### config.mk
export PLATFORM = asap7
export DESIGN_NAME = sha256_padder
export DESIGN_NICKNAME = d
export VERILOG_FILES = /design/src/rtl/sha256_pkg.sv /design/src/rtl/sha256_pad_word.sv /design/src/rtl/sha256_padder.sv
export SDC_FILE = /design/constraint.sdc
export NUM_CORES = 1
export LEC_CHECK = 0
export ABC_AREA = 1
export BUFFER_PORTS_ARGS = -buffer_cell BUFx2_ASAP7_75t_R
export CAP_MARGIN = 5
export CORE_AREA = 1.2 1.2 39.7 39.9
export CORNER = BC
export CTS_CLUSTER_SIZE = 25
export DETAILED_ROUTE_END_ITERATION = 8
export DIE_AREA = 0 0 40.9 41.1
export SETUP_SLACK_MARGIN = 40.0
export SYNTH_ARGS = -nofsm -noshare
export SYNTH_HDL_FRONTEND = slang
export SYNTH_SLANG_ARGS = --single-unit
### constraint.sdc
# times in ps, capacitances in fF
create_clock -name clk_i -period 320 [get_ports clk_i]
set_clock_uncertainty 15 [all_clocks]
set_input_delay 64 -clock clk_i [delete_from_list [all_inputs] [get_ports clk_i]]
set_output_delay 64 -clock clk_i [all_outputs]
set_load 3 [all_outputs]
### src/rtl/sha256_pkg.sv
// Shared definitions for the SHA-256 padding front end.
// Contents: width constants, word/block typedefs, the padder state enum and
// a helper that clamps the last-word byte count into 0..8.
package sha256_pkg;

    localparam int BlockWidth    = 512;
    localparam int DataWidth     = 64;
    localparam int LenWidth      = 64;
    localparam int WordsPerBlock = BlockWidth / DataWidth;

    typedef logic [DataWidth-1:0] sha_word_t;
    // Word 0 is the most significant word, so the array ascends from the MSB.
    typedef logic [0:WordsPerBlock-1][DataWidth-1:0] sha_block_t;

    typedef enum logic [1:0] {
        FILL      = 2'd0,
        EMIT      = 2'd1,
        EMIT_PAD  = 2'd2,
        EMIT_LAST = 2'd3
    } padder_state_e;

    // Counts above 8 mean "the whole word".
    function automatic logic [3:0] clamp_bytes(input logic [3:0] b);
        return (b > 4'd8) ? 4'd8 : b;
    endfunction

endpackage

### src/rtl/sha256_pad_word.sv
// Masks an input word to its first bytes_i bytes (big-endian, byte 0 in the
// top byte) and optionally inserts the 0x80 terminator byte right after them.
// Ports:
//   data_i  - raw message word
//   bytes_i - valid bytes, 0..8 (already clamped)
//   pad_i   - place 0x80 at byte bytes_i when it lies inside the word
//   word_o  - masked/padded word
module sha256_pad_word
    import sha256_pkg::*;
(
    input  sha_word_t  data_i,
    input  logic [3:0] bytes_i,
    input  logic       pad_i,
    output sha_word_t  word_o
);

    always_comb begin
        word_o = '0;
        for (int b = 0; b < 8; b++) begin
            if (4'(b) < bytes_i) begin
                word_o[63-8*b -: 8] = data_i[63-8*b -: 8];
            end else if (pad_i && (4'(b) == bytes_i)) begin
                word_o[63-8*b -: 8] = 8'h80;
            end
        end
    end

endmodule

### src/rtl/sha256_padder.sv
// SHA-256 message padder: packs 64-bit big-endian words into 512-bit blocks,
// appends the 0x80 terminator, zero fill and the 64-bit message bit length,
// and tags the first and last block of each message.
// Ports:
//   clk_i, rst_ni                - clock, asynchronous active-low reset
//   data_i/valid_i/ready_o       - input word stream
//   last_i, bytes_i              - final-word marker and its byte count (0..8)
//   raw_i                        - only with SHA256_PADDER_RAW_EN: message is
//                                  pre-padded, append nothing
//   block_o/block_valid_o/block_ready_i - output block handshake
//   block_first_o, block_last_o  - message boundary tags
// Optional feature macro: SHA256_PADDER_RAW_EN.
module sha256_padder
    import sha256_pkg::*;
(
    input  logic                  clk_i,
    input  logic                  rst_ni,
    input  logic [DataWidth-1:0]  data_i,
    input  logic                  valid_i,
    output logic                  ready_o,
    input  logic                  last_i,
    input  logic [3:0]            bytes_i,
`ifdef SHA256_PADDER_RAW_EN
    input  logic                  raw_i,
`endif
    output logic [BlockWidth-1:0] block_o,
    output logic                  block_valid_o,
    input  logic                  block_ready_i,
    output logic                  block_first_o,
    output logic                  block_last_o
);

    localparam int LastSlot = WordsPerBlock - 1;

    padder_state_e         state_q;
    sha_block_t            buf_q;
    logic [2:0]            wcnt_q;
    logic [LenWidth-1:0]   len_q;
    logic                  first_q;
    // Set when the block in EMIT_PAD still owes the 0x80 byte (message ended
    // exactly on a block boundary).
    logic                  pad_pending_q;

    logic                  accept;
    logic                  hs;
    logic [3:0]            nbytes;
    logic                  raw_eff;
    logic                  pad_place;
    sha_word_t             word_pad;
    logic [LenWidth-1:0]   len_d;
    logic [6:0]            pos;
    logic                  fits;

`ifdef SHA256_PADDER_RAW_EN
    logic raw_q;
    logic in_msg_q;
    // raw_i is taken from the first word; later words use the stored value.
    assign raw_eff = in_msg_q ? raw_q : raw_i;
`else
    assign raw_eff = 1'b0;
`endif

    assign ready_o       = (state_q == FILL);
    assign block_valid_o = (state_q != FILL);
    assign block_last_o  = (state_q == EMIT_LAST);
    assign block_first_o = first_q;
    assign block_o       = buf_q;

    assign accept    = valid_i && ready_o;
    assign hs        = block_valid_o && block_ready_i;
    assign nbytes    = last_i ? clamp_bytes(bytes_i) : 4'd8;
    assign pad_place = last_i && !raw_eff;
    assign len_d     = len_q + {{(LenWidth-7){1'b0}}, nbytes, 3'b000};
    // Byte offset of the terminator inside the block; it plus the 8 length
    // bytes must fit within 64 for a single closing block.
    assign pos       = {1'b0, wcnt_q, 3'b000} + {3'b000, nbytes};
    assign fits      = (pos <= 7'd55);

    sha256_pad_word u_pad_word (
        .data_i  (data_i),
        .bytes_i (nbytes),
        .pad_i   (pad_place),
        .word_o  (word_pad)
    );

    always_ff @(posedge clk_i or negedge rst_ni) begin
        if (!rst_ni) begin
            state_q       <= FILL;
            buf_q         <= '0;
            wcnt_q        <= '0;
            len_q         <= '0;
            first_q       <= 1'b1;
            pad_pending_q <= 1'b0;
`ifdef SHA256_PADDER_RAW_EN
            raw_q         <= 1'b0;
            in_msg_q      <= 1'b0;
`endif
        end else begin
            case (state_q)
                FILL: begin
                    if (accept) begin
                        buf_q[wcnt_q] <= word_pad;
                        len_q         <= len_d;
                        wcnt_q        <= wcnt_q + 3'd1;
`ifdef SHA256_PADDER_RAW_EN
                        raw_q         <= raw_eff;
                        in_msg_q      <= 1'b1;
`endif
                        if (!last_i) begin
                            if (wcnt_q == 3'(LastSlot)) state_q <= EMIT;
                        end else if (raw_eff) begin
                            state_q <= EMIT_LAST;
                        end else begin
                            // A full last word pushes the terminator into the
                            // next slot, or into the next block from slot 7.
                            if (nbytes == 4'd8 && wcnt_q != 3'(LastSlot)) begin
                                buf_q[wcnt_q + 3'd1] <= 64'h8000_0000_0000_0000;
                            end
                            pad_pending_q <= (nbytes == 4'd8) && (wcnt_q == 3'(LastSlot));
                            if (fits) begin
                                buf_q[LastSlot] <= len_d;
                                state_q         <= EMIT_LAST;
                            end else begin
                                state_q <= EMIT_PAD;
                            end
                        end
                    end
                end
                EMIT: begin
                    if (hs) begin
                        buf_q   <= '0;
                        wcnt_q  <= '0;
                        first_q <= 1'b0;
                        state_q <= FILL;
                    end
                end
                EMIT_PAD: begin
                    if (hs) begin
                        buf_q           <= '0;
                        buf_q[LastSlot] <= len_q;
                        if (pad_pending_q) buf_q[0] <= 64'h8000_0000_0000_0000;
                        pad_pending_q   <= 1'b0;
                        wcnt_q          <= '0;
                        first_q         <= 1'b0;
                        state_q         <= EMIT_LAST;
                    end
                end
                EMIT_LAST: begin
                    if (hs) begin
                        buf_q   <= '0;
                        len_q   <= '0;
                        wcnt_q  <= '0;
                        first_q <= 1'b1;
`ifdef SHA256_PADDER_RAW_EN
                        in_msg_q <= 1'b0;
`endif
                        state_q <= FILL;
                    end
                end
                default: state_q <= FILL;
            endcase
        end
    end

endmodule

==> impl.org, run 1 <==
** Outcome
- The run finished with clean final reports.

** Placed design
- Placed insts :: approximately 4700
- Gpl congestion :: 0.605
- During placement, the flow inserted port buffers numbering between 500 and 600.
- Summed over all nets, the half-perimeter wirelength after detailed placement is between 10000 and 15000 µm.

** Setup path
- Critical path data required time :: between 300 and 400 ps
- Data arrives at the worst endpoint at 328 ps.
- Critical path launch point type :: flop
- The startpoint identified for the worst register-to-register timing path is state_q[1].
- By startpoint and endpoint, the worst setup path is classified as reg2reg.
- Largest fanout on the critical path :: 31
- Tracing the worst setup path back leads to its startpoint at state_q[1].
- STA classifies the critical path endpoint as a flop.

** Floorplan
- Die span in y :: 41.1 µm
- The initial utilization of the core area, before any placement, comes to a little under a third.
- Area of the placeable core :: about 0.0015 mm²
- The initialized floorplan defines approximately 140 standard-cell rows.
- DIE AREA :: approximately 0.0017 mm²
- Die width :: around 41 µm
- around 590 I/O pins were placed.

** Drt
- Drt total wl :: around 18000 µm
- Remaining routing DRC violations :: 0
- Total number of vias :: 37900
- Routed length per instance :: 3.67 µm
- For this run, the detailed router's first-pass iteration total came to 4.
- Post-DRT Antenna Nets :: 0
- Number of DRC markers in iteration 0 :: 759
- DR vias/cell :: 7.85

** Global route
- All-layer global routing usage :: 12.1%
- Number of global-route vias before repair :: 31400
- Summed over all layers, the global routing overflow is 0.
- Largest net degree at the start of global routing :: 82
- The first global-routing pass estimated about 24000 µm of wire.

** Clock network
- The H-tree was split into 2 levels.
- TritonCTS built the clock tree.
- In this run the deepest clock path goes through 3 buffers.
- The number of clock buffers added by TritonCTS is 34.
- Clk sink count :: slightly below 600
- Clock latency on the worst-skew pair, taken at its later pin, is approximately 77 ps.
- Cell at the root of the clock tree :: BUFx8_ASAP7_75t_R
- Clock-pin slew was measured on the worst setup and hold paths at 16 ps.

** STA
- Setup repair after global routing could not meet its margin everywhere.
- The worst path uses around nine tenths of the clock period.
- Hold Violations, Final :: 0
- Setup violations remaining at the end of the flow were counted as 0.
- Clock period minus final worst setup slack :: between 200 and 300 ps
- Measured against its own limit, the worst slew margin works out to a little under a tenth.
- After routing, the total negative slack on setup checks comes to 0 ps.
- Fmax achieved :: roughly 3.5 GHz
- The number of pins with negative max-slew slack in the final report came to 0.
- At the pin with the least slew margin, the transition time is about 290 ps.

** Finish
- Fraction of final layout cells sized beyond drive strength 1 :: between 40 and 50%
- Final Core Density :: about 37%
- Area growth from synthesis to layout :: 24.3%
- Number of inserted filler cells in the final layout :: between 7000 and 8000
- The final layout contains 4516 nets.
- Excluding fillers, the count of instances in the completed layout stands at 4825.
- The repair_antennas step left the layout with diodes totalling 0.

** Yosys
- Sorting the synthesized cells by how often they occur yields INVx1_ASAP7_75t_R (651), OA21x2_ASAP7_75t_R (589), DFFASRHQNx1_ASAP7_75t_R (580).
- Most area-hungry cell type in the Yosys netlist :: DFFASRHQNx1_ASAP7_75t_R
- Avg Cell Area, Syn :: 0.140 µm²
- Number of flip-flops and latches in the synthesized netlist :: 580
- For this run, the number of Yosys warnings is 1.
- Gate count after technology mapping :: 3158
- Fraction of synthesis flops using an asynchronous set or reset pin :: 100%
- Proportion of netlist area held by the largest area contributor :: 49.7%
- Leading cell types by total area after synthesis :: DFFASRHQNx1_ASAP7_75t_R (50%), OA21x2_ASAP7_75t_R (14%), INVx1_ASAP7_75t_R (6.4%)
- Combined area of all synthesized cells :: 442 µm²
- Register area share after synthesis :: roughly half
- Cell with the most instances after synthesis :: INVx1_ASAP7_75t_R
- In the synthesized netlist the dominant register cell turns out to be DFFASRHQNx1_ASAP7_75t_R.
- In this run, distinct cell masters in the synthesized netlist total 37.

** Min path
- In this run the worst hold path is classified as in2reg.
- In this run the most critical hold path is launched from data_i[54].

** Power
- For this design the ratio of total power to cell area is a little under 20000 mW/mm².
- Maximum vdd ir drop :: approximately 6900 µV
- Standby leakage power :: around 300 nW

** Flow run
- Max-cap violations in this run came to 0.
-- critical path, cell delays in order (launching register included) --
cell                     delay, ps
DFFASRHQNx1_ASAP7_75t_R         47
BUFx6f_ASAP7_75t_R              18
AND3x2_ASAP7_75t_R              26
NOR2x2_ASAP7_75t_R              14
BUFx6f_ASAP7_75t_R              20
NOR2x1_ASAP7_75t_R              18
INVx3_ASAP7_75t_R               18
BUFx10_ASAP7_75t_R              27
NAND2x1_ASAP7_75t_R             15
OA211x2_ASAP7_75t_R             21
-- per-layer routing --
layer / vias up / wire, µm / global-route usage (%)
M2: 21600 / 6130 / 27.5
M1: 12400 / - / -
M4: 435 / 2650 / 5.61
M3: 3434 / 8360 / 24.1
M7: - / 0 / 0
M6: 0 / 11 / 0
M5: 8 / 551 / 2.36
-- where the power goes --
part	switching [mW]	internal, mW	total [mW]
clock network	1.09	1.16	2.25
logic	3.07	2.25	5.32
registers	0.377	2.86	3.24
total	4.54	6.27	10.8
-- state kept, by name, summed over array words and instances, names as in the netlist --
register and cells:
len_q 61, wcnt_q 3, pad_pending_q 1, state_q 2, block_o 512, block_first_o 1
-- cell type report --
type | instances | area, µm² | share of cell area [%]
sequential | 580 | 220 | 40.0
multi-input combinational | 1713 | 180 | 32.6
timing repair buffer | 881 | 71.1 | 12.9
inverter | 653 | 28.8 | 5.24
tie | 580 | 25.4 | 4.61
clock buffer | 49 | 12.8 | 2.32
tap | 356 | 10.4 | 1.89
clock inverter | 13 | 2.13 | 0.387
-- final timing paths --
kind / slack (ps) / end / cells past startpoint
setup reg to reg: 38 / block_o[434] / 9
hold / removal: 8 / block_o[54] / 4
setup / recovery: 38 / block_o[434] / 9
max in group asynchronous: 129 / block_o[315] / 4
min in group asynchronous: 13 / len_q[48] / 3
hold reg to reg: 23 / pad_pending_q / 1
-- layout by cell type, fill, tap and decap left out, types with 52 or more instances in the layout --
master	n
BUFx2_ASAP7_75t_R	657
INVx1_ASAP7_75t_R	637
OA21x2_ASAP7_75t_R	589
DFFASRHQNx1_ASAP7_75t_R	580
TIEHIx1_ASAP7_75t_R	580
NAND2x1_ASAP7_75t_R	194
BUFx3_ASAP7_75t_R	172
OA211x2_ASAP7_75t_R	124
AO21x1_ASAP7_75t_R	119
AND2x2_ASAP7_75t_R	112
AO32x1_ASAP7_75t_R	99
NOR2x1_ASAP7_75t_R	94
OAI21x1_ASAP7_75t_R	72
AND3x1_ASAP7_75t_R	67
BUFx6f_ASAP7_75t_R	52
-- through the flow --
stage	hold slack, ps	power [mW]	setup WS (ps)	area, µm²
after floorplan	21.9	6.88	24.3	468
after global placement	23.0	8.50	1.58	528
after detailed placement	23.3	8.52	0.293	528
after CTS	0.0301	10.8	40.2	548
after global routing	1.38	11.1	39.5	550
final	7.88	10.8	38.3	550
-- cell families (layout without fill, tap and decap cells) --
family,Yosys count,after routing,synth area share [%]
flip-flops,580,580,49.7
buffers and inverters,864,1596,9.97
AO/OA/AOI/OAI,1121,1121,27.3
other,1,580,0.00989
AND/OR/NAND/NOR,565,565,12.0
XOR/XNOR,27,27,0.979
-- repair_timing --
item	CTS	global route
pin swaps	0	11
hold buffers	66	0
gates cloned	0	0
hold endpoints to repair	77	0
endpoints found under the setup margin	66	117
setup buffers	0	16
resized for setup	9	16
(Power assumes the default switching activity.)
==> run 2, diff against run 1 <==
- ABC_AREA: 1 -> not set
- CORE_AREA: 1.2 1.2 39.7 39.9 -> 1.2 1.2 39.6 39.8
- DIE_AREA: 0 0 40.9 41.1 -> 0 0 40.8 41
==> run 2 against run 1 <==
  * Sequential cell count did not move
  * Cell area fell by 1.1%
  * Routed wire length fell by 0.94%
  * Sequential share of layout area rose by 0.43 points
  * Core utilization fell by 0.29 points
  * Critical path depth rose by 1
==> impl.org, run 2 <==
** Outcome
- The run finished with clean final reports.

** Clock network
- Clock latency of the later-clocked register in the worst-skew pair :: roughly 76 ps
- TritonCTS clock tree :: built
- Number of clock buffers inserted by TritonCTS :: 34
- The clock passes through at most 3 buffers.
- Counting every sink on the clock net gives 580.
- The tree is rooted in a BUFx8_ASAP7_75t_R.
- Total number of H-tree levels :: 2
- Clock transition at the registers of the reported paths :: about 17 ps

** Yosys
- Number of synthesis warnings :: 1
- Leading cell types by total area after synthesis :: DFFASRHQNx1_ASAP7_75t_R (50%), OA211x2_ASAP7_75t_R (12%), AO21x1_ASAP7_75t_R (9.5%)
- Proportion of netlist area held by the largest area contributor :: between 50% and 60%
- Gate count after technology mapping :: around 3100
- Cell with the most instances after synthesis :: INVx1_ASAP7_75t_R
- Cell types with the highest counts after synthesis :: INVx1_ASAP7_75t_R (607), DFFASRHQNx1_ASAP7_75t_R (580), AO21x1_ASAP7_75t_R (476)
- The netlist uses between 40 and 50 different library cells.
- Register area share after synthesis :: approximately 50%
- Dividing the synthesized area by the synthesized cell count gives between 0.1 and 0.15 µm².
- DFFASRHQNx1_ASAP7_75t_R takes more of the synthesized area than any other cell.
- Among all flip-flop cells after synthesis, the most frequent one is DFFASRHQNx1_ASAP7_75t_R.
- For this run, asynchronously set or reset flops after synthesis account for 100%.
- Number of flip-flops and latches in the synthesized netlist :: between 500 and 600
- After synthesis the cells add up to approximately 440 µm².

** Drt
- Routed length per instance :: between 3 and 4 µm
- Drt total wl :: roughly 18000 µm
- For this run, design rule violations remaining after detail routing come to 0.
- The first TritonRoute pass finished after 4 iterations.
- The detail route stage leaves a number of antenna-violating nets equal to 0.
- Dividing the detail-routed via count by the number of cells gives 8.33.
- The final route contains 39300 vias.
- Number of DRC markers in iteration 0 :: between 1000 and 1500

** Setup path
- Startpoint-to-endpoint class of the critical path :: reg2reg
- Critical path data required time :: ~360 ps
- The largest individual stage delay along the critical path comes from the cell DFFASRHQNx1_ASAP7_75t_R.
- Count of buffer and inverter cells on the critical path :: 2
- For the worst setup path, the data arrival time is 344 ps.
- Type of destination of the critical path :: flop
- Critical path launch point type :: flop
- Grouping stages by cell kind, the critical path spends the most delay in simple AND/OR/NAND/NOR gates.
- The critical path goes through BUFx3 -> BUFx6f -> OR4x1 -> OR5x1 -> NOR3x1 -> NAND3x1 -> OR2x2 -> OR3x2 -> XOR2x2 -> AO221x1.
- Critical Path Max Stage Delay :: about 43 ps
- Of all nets on the critical path, the largest fanout is 3.

** Global route
- Global routing used between 10% and 20% of the available tracks across all layers.
- The number of global-route vias before repair is 31900.
- Largest net degree at the start of global routing :: approximately 160
- For this run, global-route usage on M3 was measured as between 20% and 30%.
- Total global routing overflow :: 0
- First-pass GRT wire length :: between 20000 and 25000 µm
- Layer with the highest usage after global routing :: M2
- M2 usage in global routing :: between 20% and 30%
- Global routing M4 resource utilization :: ~4.6%

** Placed design
- Placed Instance Area :: 518 µm²
- Number of I/O port buffers :: about 590
- Detail Placement HPWL :: roughly 13000 µm
- Gpl congestion :: between 0.5 and 0.6

** Power
- In this run the power spent charging and discharging nets is slightly below 5 mW.
- Design internal power :: around 6.5 mW
- Net switching is 42.8% of the power.
- Maximum vdd ir drop :: just under 8000 µV
- Standby leakage power :: about 300 nW
- The share of total power dissipated in sequential elements is ~27%.
- Of the total power, the clock network draws approximately 19%.
- Comb pwr share :: roughly 54%
- Power spread over the standard cell area amounts to 20700 mW/mm².

** Finish
- Commonest cells after routing, fill and taps aside :: INVx1_ASAP7_75t_R (601), BUFx2_ASAP7_75t_R (593), DFFASRHQNx1_ASAP7_75t_R (580), TIEHIx1_ASAP7_75t_R (580), AO21x1_ASAP7_75t_R (472)
- Most common cell after layout, fill and taps aside :: INVx1_ASAP7_75t_R
- Cells with a size suffix above 1 make up 37.6% of the layout.
- Summing all non-filler instances in the final layout gives an area of approximately 540 µm².
- Area growth from synthesis to layout :: 23.8%
- Cells fill between 30 and 40% of the core in the end.
- Antenna diode instance count :: 0
- The final layout contains between 4000 and 5000 nets.
- The register with the most flip-flops in the layout has roughly 500 of them.

** STA
- For the pin with the worst max-slew slack, the measured transition is approximately 230 ps.
- The final hold violation count came to 0.
- The worst pin sits at a relative slew slack of 28.0%.
- Based on the critical path, the design can be clocked at up to 3.33 GHz.
- Setup repair after global routing could not meet its margin everywhere.
- Final number of max-transition violations :: 0
- Setup violations remaining at the end of the flow were counted as 0.
- The smallest clock period supported by the final layout is computed as 301 ps.
- Total negative slack for setup checks :: 0 ps
- Final period utilization :: between 90% and 100%

** Floorplan
- I/O pin count :: roughly 590
- Measured along the x axis, the die boundary spans ~41 µm.
- The initialized floorplan defines between 100 and 150 standard-cell rows.
- Area of the placeable core :: 0.00147 mm²
- The initial utilization of the core area, before any placement, comes to between 20% and 30%.
- The floorplan step set the die height to roughly 41 µm.
- DIE AREA :: roughly 0.0017 mm²

** Min path
- Path class of the lowest-slack min-delay path :: in2reg

** Flow run
- Across the run, the number of max-cap violations was 0.
==> run 2: cell type report <==
cell class	instances	area, µm²
clock buffer	50	12.8
clock inverter	10	1.37
fill	7165	926
inverter	608	26.9
multi-input combinational	1671	175
sequential	580	220
tap	356	10.4
tie	580	25.4
timing repair buffer	860	72.1
timing repair inverter	1	0.0875
==> run 2: worst paths after layout <==
| kind | start | end | slack [ps] | depth (start not counted) |
|---|---|---|---|---|
| worst max-delay path | len_q[23] | block_o[45] | 19 | 10 |
| worst min-delay path | valid_i | len_q[4] | 10 | 3 |
| worst max register to register | len_q[23] | block_o[45] | 19 | 10 |
| worst min register to register | block_o[62] | block_o[62] | 27 | 1 |
| max in group asynchronous | rst_ni | block_o[406] | 188 | 3 |
| min in group asynchronous | rst_ni | len_q[59] | 13 | 3 |
==> run 2: cells by family (layout without fill, tap and decap cells) <==
logic type / after synthesis / count (layout) / synth area share [%]
simple gates: 468 / 468 / 9.69
compound gates: 1180 / 1180 / 28.8
other cells: 1 / 580 / 0.00995
flops: 580 / 580 / 50.0
buf+inv: 881 / 1529 / 10.6
xor+xnor: 22 / 22 / 0.803
fa+ha+maj: 1 / 1 / 0.0299
==> run 2: worst reg2reg max path, stage delays in order (launching register included) <==
cell	delay, ps
DFFASRHQNx1_ASAP7_75t_R	43
BUFx3_ASAP7_75t_R	17
BUFx6f_ASAP7_75t_R	12
OR4x1_ASAP7_75t_R	31
OR5x1_ASAP7_75t_R	34
NOR3x1_ASAP7_75t_R	18
NAND3x1_ASAP7_75t_R	16
OR2x2_ASAP7_75t_R	23
OR3x2_ASAP7_75t_R	30
XOR2x2_ASAP7_75t_R	26
AO221x1_ASAP7_75t_R	18
==> run 2: per-layer routing <==
metal  share of wire (%)  routed length (µm)
M7                     0                   0
M6                 0.023                   4
M5                   3.3                 585
M4                    15                2680
M3                    46                8150
M2                    35                6120
==> run 2: repair_timing <==
item,CTS,global route
hold buffers,2,0
setup endpoints to repair,174,376
resized for setup,34,40
setup buffers,37,48
pin swaps,45,90
cloned,1,3
endpoints found under the hold margin,12,0
==> run 2: power by group through the flow <==
stage	logic (mW)	registers, mW	clock network [mW]
floorplan	4.11	3.07	0
global placement	5.65	3.10	0
detailed placement	5.67	3.10	0
CTS	5.79	3.05	2.19
global route	6.25	3.07	2.26
finish	6.05	3.05	2.19
==> run 2: through the flow <==
step,setup WS [ps],std cells,power [mW],hold WS (ps)
global placement,4.62,4565,8.75,26.2
floorplan,16.9,3712,7.18,22.0
detailed placement,4.49,4565,8.78,26.1
finish,19.4,4716,11.3,10.0
global route,17.8,4716,11.6,4.07
CTS,18.8,4665,11.0,2.70
==> run 3, diff against run 2 <==
- CORE_AREA: 1.2 1.2 39.6 39.8 -> 1.2 1.2 29.9 30.1
- DIE_AREA: 0 0 40.8 41 -> 0 0 31.1 31.3
- PLACE_DENSITY: not set -> 0.78
- clock period: 320 -> 311 ps (I/O delays scaled with it)
==> run 3 against run 2 <==
  * Critical path type unchanged
  * Clock power shrank 6%
  * Sequential power is 3% higher
  * Total power up 0.48%
  * Count of clock-buffer cells in the layout shrank 5
  * Core utilization increased by 30 points
  * First-iteration DRC count grew 28%
  * Maximum frequency barely moved
  * Via count down 0.78%
  * Largest power group unchanged
  * Cell area is 0.13% higher
==> impl.org, run 3 (same netlist as run 2, synthesis figures left out) <==
** Outcome
- The run finished with clean final reports.

** Floorplan
- The initial utilization of the core area, before any placement, comes to a little over half.
- I/O pin count :: slightly below 600
- Rows :: 106
- The die is 31.3 µm tall.
- Area of the placeable core :: 819 µm²
- The die is roughly 31 µm wide.
- DIE AREA :: roughly 970 µm²

** Global route
- Number of global-route vias before repair :: 32900
- The first global-routing pass estimated around 21000 µm of wire.
- Summed over all layers, the global routing overflow is 0.
- All-layer global routing usage :: around 18%
- Largest net degree at the start of global routing :: between 90 and 100

** Placed design
- The count of buffers added on input and output ports is about 590.
- Detail Placement HPWL :: around 11000 µm
- At the end of routability-driven placement, the weighted congestion stood at ~0.64.

** Power
- Power per Cell Area :: approximately 21000 mW/mm²
- In this run the static leakage power is just under 300 nW.
- Across the VDD grid, the largest voltage drop is 9430 µV.

** Drt
- The pre-antenna-repair detailed-routing pass consisted of 5 iterations.
- In the routed design, unresolved DRC markers number 0.
- Total number of vias :: 39000
- Post-DRT Antenna Nets :: 0
- Routed length per instance :: between 3 and 4 µm
- Detail Route M4 WL :: ~3000 µm
- For this block, the initial DRC count from the detailed router was about 1600.
- Routed length on M2 :: between 4000 and 5000 µm
- DR vias/cell :: about 8.4
- M3 Wirelength :: ~7200 µm
- For this block, the routed nets add up to approximately 15000 µm of wire.

** Setup path
- STA puts the critical path data arrival time at between 300 and 400 ps.
- Count of buffer and inverter cells on the critical path :: 0
- Cell type group with the largest total delay on the critical path :: simple AND/OR/NAND/NOR gates
- The number of cells on the worst reg-to-reg path is 7.
- The signal on the critical path passes through OR4x1 -> OR5x1 -> OR2x2 -> OR5x1 -> OR5x2 -> OA211x2 -> AO221x1.
- Capture instance of the worst register-to-register path :: block_o[59]
- Largest fanout on the critical path :: 6
- Critical path launch point type :: flop
- Startpoint-to-endpoint class of the critical path :: reg2reg
- Startpoint of the worst register-to-register path :: len_q[11]
- Type of destination of the critical path :: flop
- Register-to-register setup slack :: 10 ps
- The critical path starts at len_q[11].
- Cell type of the slowest stage on the worst timing path :: OR5x2_ASAP7_75t_R
- Counting stages on the worst path, the most repeated cell is OR5x1_ASAP7_75t_R.
- Critical path data required time :: approximately 370 ps
- The largest single stage delay on the critical path is slightly below 50 ps.

** STA
- Hold Violations, Final :: 0
- The worst path uses a little over nine tenths of the clock period.
- Final number of setup-violating endpoints :: 0
- Fmax achieved :: 3.33 GHz
- The tightest hold path in the finished design has a slack of about 3.2 ps.
- Subtracting the final worst setup slack from the clock period gives around 300 ps.
- Total negative slack for setup checks :: 0 ps
- At the pin with the least slew margin, the transition time is 259 ps.
- Max transition margin :: a little under a fifth
- Setup repair after global routing could not meet its margin everywhere.
- The number of pins with negative max-slew slack in the final report is 0.

** Finish
- Most common cell after layout, fill and taps aside :: BUFx2_ASAP7_75t_R
- Net count, final :: roughly 4400
- The library cells used most frequently in the layout, excluding fill and tap cells, are BUFx2_ASAP7_75t_R (602), INVx1_ASAP7_75t_R (601), DFFASRHQNx1_ASAP7_75t_R (580), TIEHIx1_ASAP7_75t_R (580), AO21x1_ASAP7_75t_R (473).
- Final Core Density :: approximately two thirds
- Area growth from synthesis to layout :: 24.0%
- The number of antenna diodes in the final layout is 0.
- The layout has around 4200 filler cells.
- The register with the most flip-flops in the layout has between 500 and 600 of them.
- In the final layout, the share of cells above drive strength 1 is a little under two fifths.

** Min path
- Origin of the worst min-delay path :: data_i[35]
- Worst Hold Path Cells :: 3
- Path class of the lowest-slack min-delay path :: in2reg
- The worst hold path terminates at block_o[483].

** Clock network
- Number of clock buffers inserted by TritonCTS :: 30
- Clock tree synthesis selected as its root buffer the cell BUFx8_ASAP7_75t_R.
- TritonCTS built the clock tree.
- Max Buffers Root-to-Sink :: 3
- In this run the number of H-tree levels came out at 1.
- Clock latency of the later-clocked register in the worst-skew pair :: about 80 ps
- CTS saw 580 sinks.
- Clock-pin slew was measured on the worst setup and hold paths at between 20 and 25 ps.

** Flow run
- Across the run, the number of max-cap violations was 0.
run 3: cell count changes in the layout (fill, tap and decap cells not counted), moves of 3 or more:
cell / change
BUFx4_ASAP7_75t_R: +3
AND2x4_ASAP7_75t_R: +6
BUFx2_ASAP7_75t_R: +9
AND2x2_ASAP7_75t_R: -7
NAND2x1_ASAP7_75t_R: +3
BUFx6f_ASAP7_75t_R: +5
BUFx8_ASAP7_75t_R: -3
BUFx3_ASAP7_75t_R: +21
run 3: worst min-delay path: stages:
cell and delay (ps):
BUFx2_ASAP7_75t_R 12, AND2x2_ASAP7_75t_R 21, AO32x1_ASAP7_75t_R 18
run 3: final cells by class:
type / count / area, µm² / share of cell area [%]
sequential: 580 / 220 / 40.3
multi-input combinational: 1672 / 176 / 32.4
timing repair buffer: 900 / 76.3 / 14.0
inverter: 608 / 26.8 / 4.92
tie: 580 / 25.4 / 4.66
clock buffer: 45 / 11.4 / 2.10
tap: 266 / 7.76 / 1.42
clock inverter: 7 / 1.14 / 0.209
run 3: power by group:
| part | total (mW) | switching (mW) | internal (mW) |
|---|---|---|---|
| logic | 6.13 | 3.50 | 2.64 |
| clock network | 2.06 | 1.02 | 1.05 |
| registers | 3.14 | 0.294 | 2.85 |
| total | 11.3 | 4.80 | 6.53 |
run 3: metal layers:
metal  vias up  global-route usage, %  share of wire, %
M7           -                  0.144             0.092
M6           6                0.00637              0.14
M5          26                   5.23               5.3
M4         666                   6.89                20
M3        4931                   36.0                47
M2       20700                   40.2                27
M1       12600                      -                 -
run 3: through the flow:
stage / worst slack [ps] / power [mW] / cell area (µm²) / instances
finish: 10.3 / 11.3 / 545 / 4658
global route: 10.3 / 11.6 / 545 / 4658
global placement: -2.18 / 8.84 / 519 / 4512
detailed placement: -3.14 / 8.89 / 519 / 4512
floorplan: 9.72 / 7.39 / 466 / 3712
CTS: 17.2 / 11.0 / 537 / 4610
run 3: how the worst max path moves through the flow:
stage                        endpoint  cells past startpoint
after detailed placement    len_q[46]                     12
after global routing      block_o[59]                      7
after floorplan           block_o[59]                     10
after global placement      len_q[46]                     12
after CTS                 block_o[59]                      7
final                     block_o[59]                      7
run 3: timing repair:
item,CTS,global route
hold endpoints to repair,77,0
resized for setup,36,70
hold buffers,11,0
pin swaps,35,74
setup buffers,35,41
endpoints found under the setup margin,263,376
gates cloned,0,7
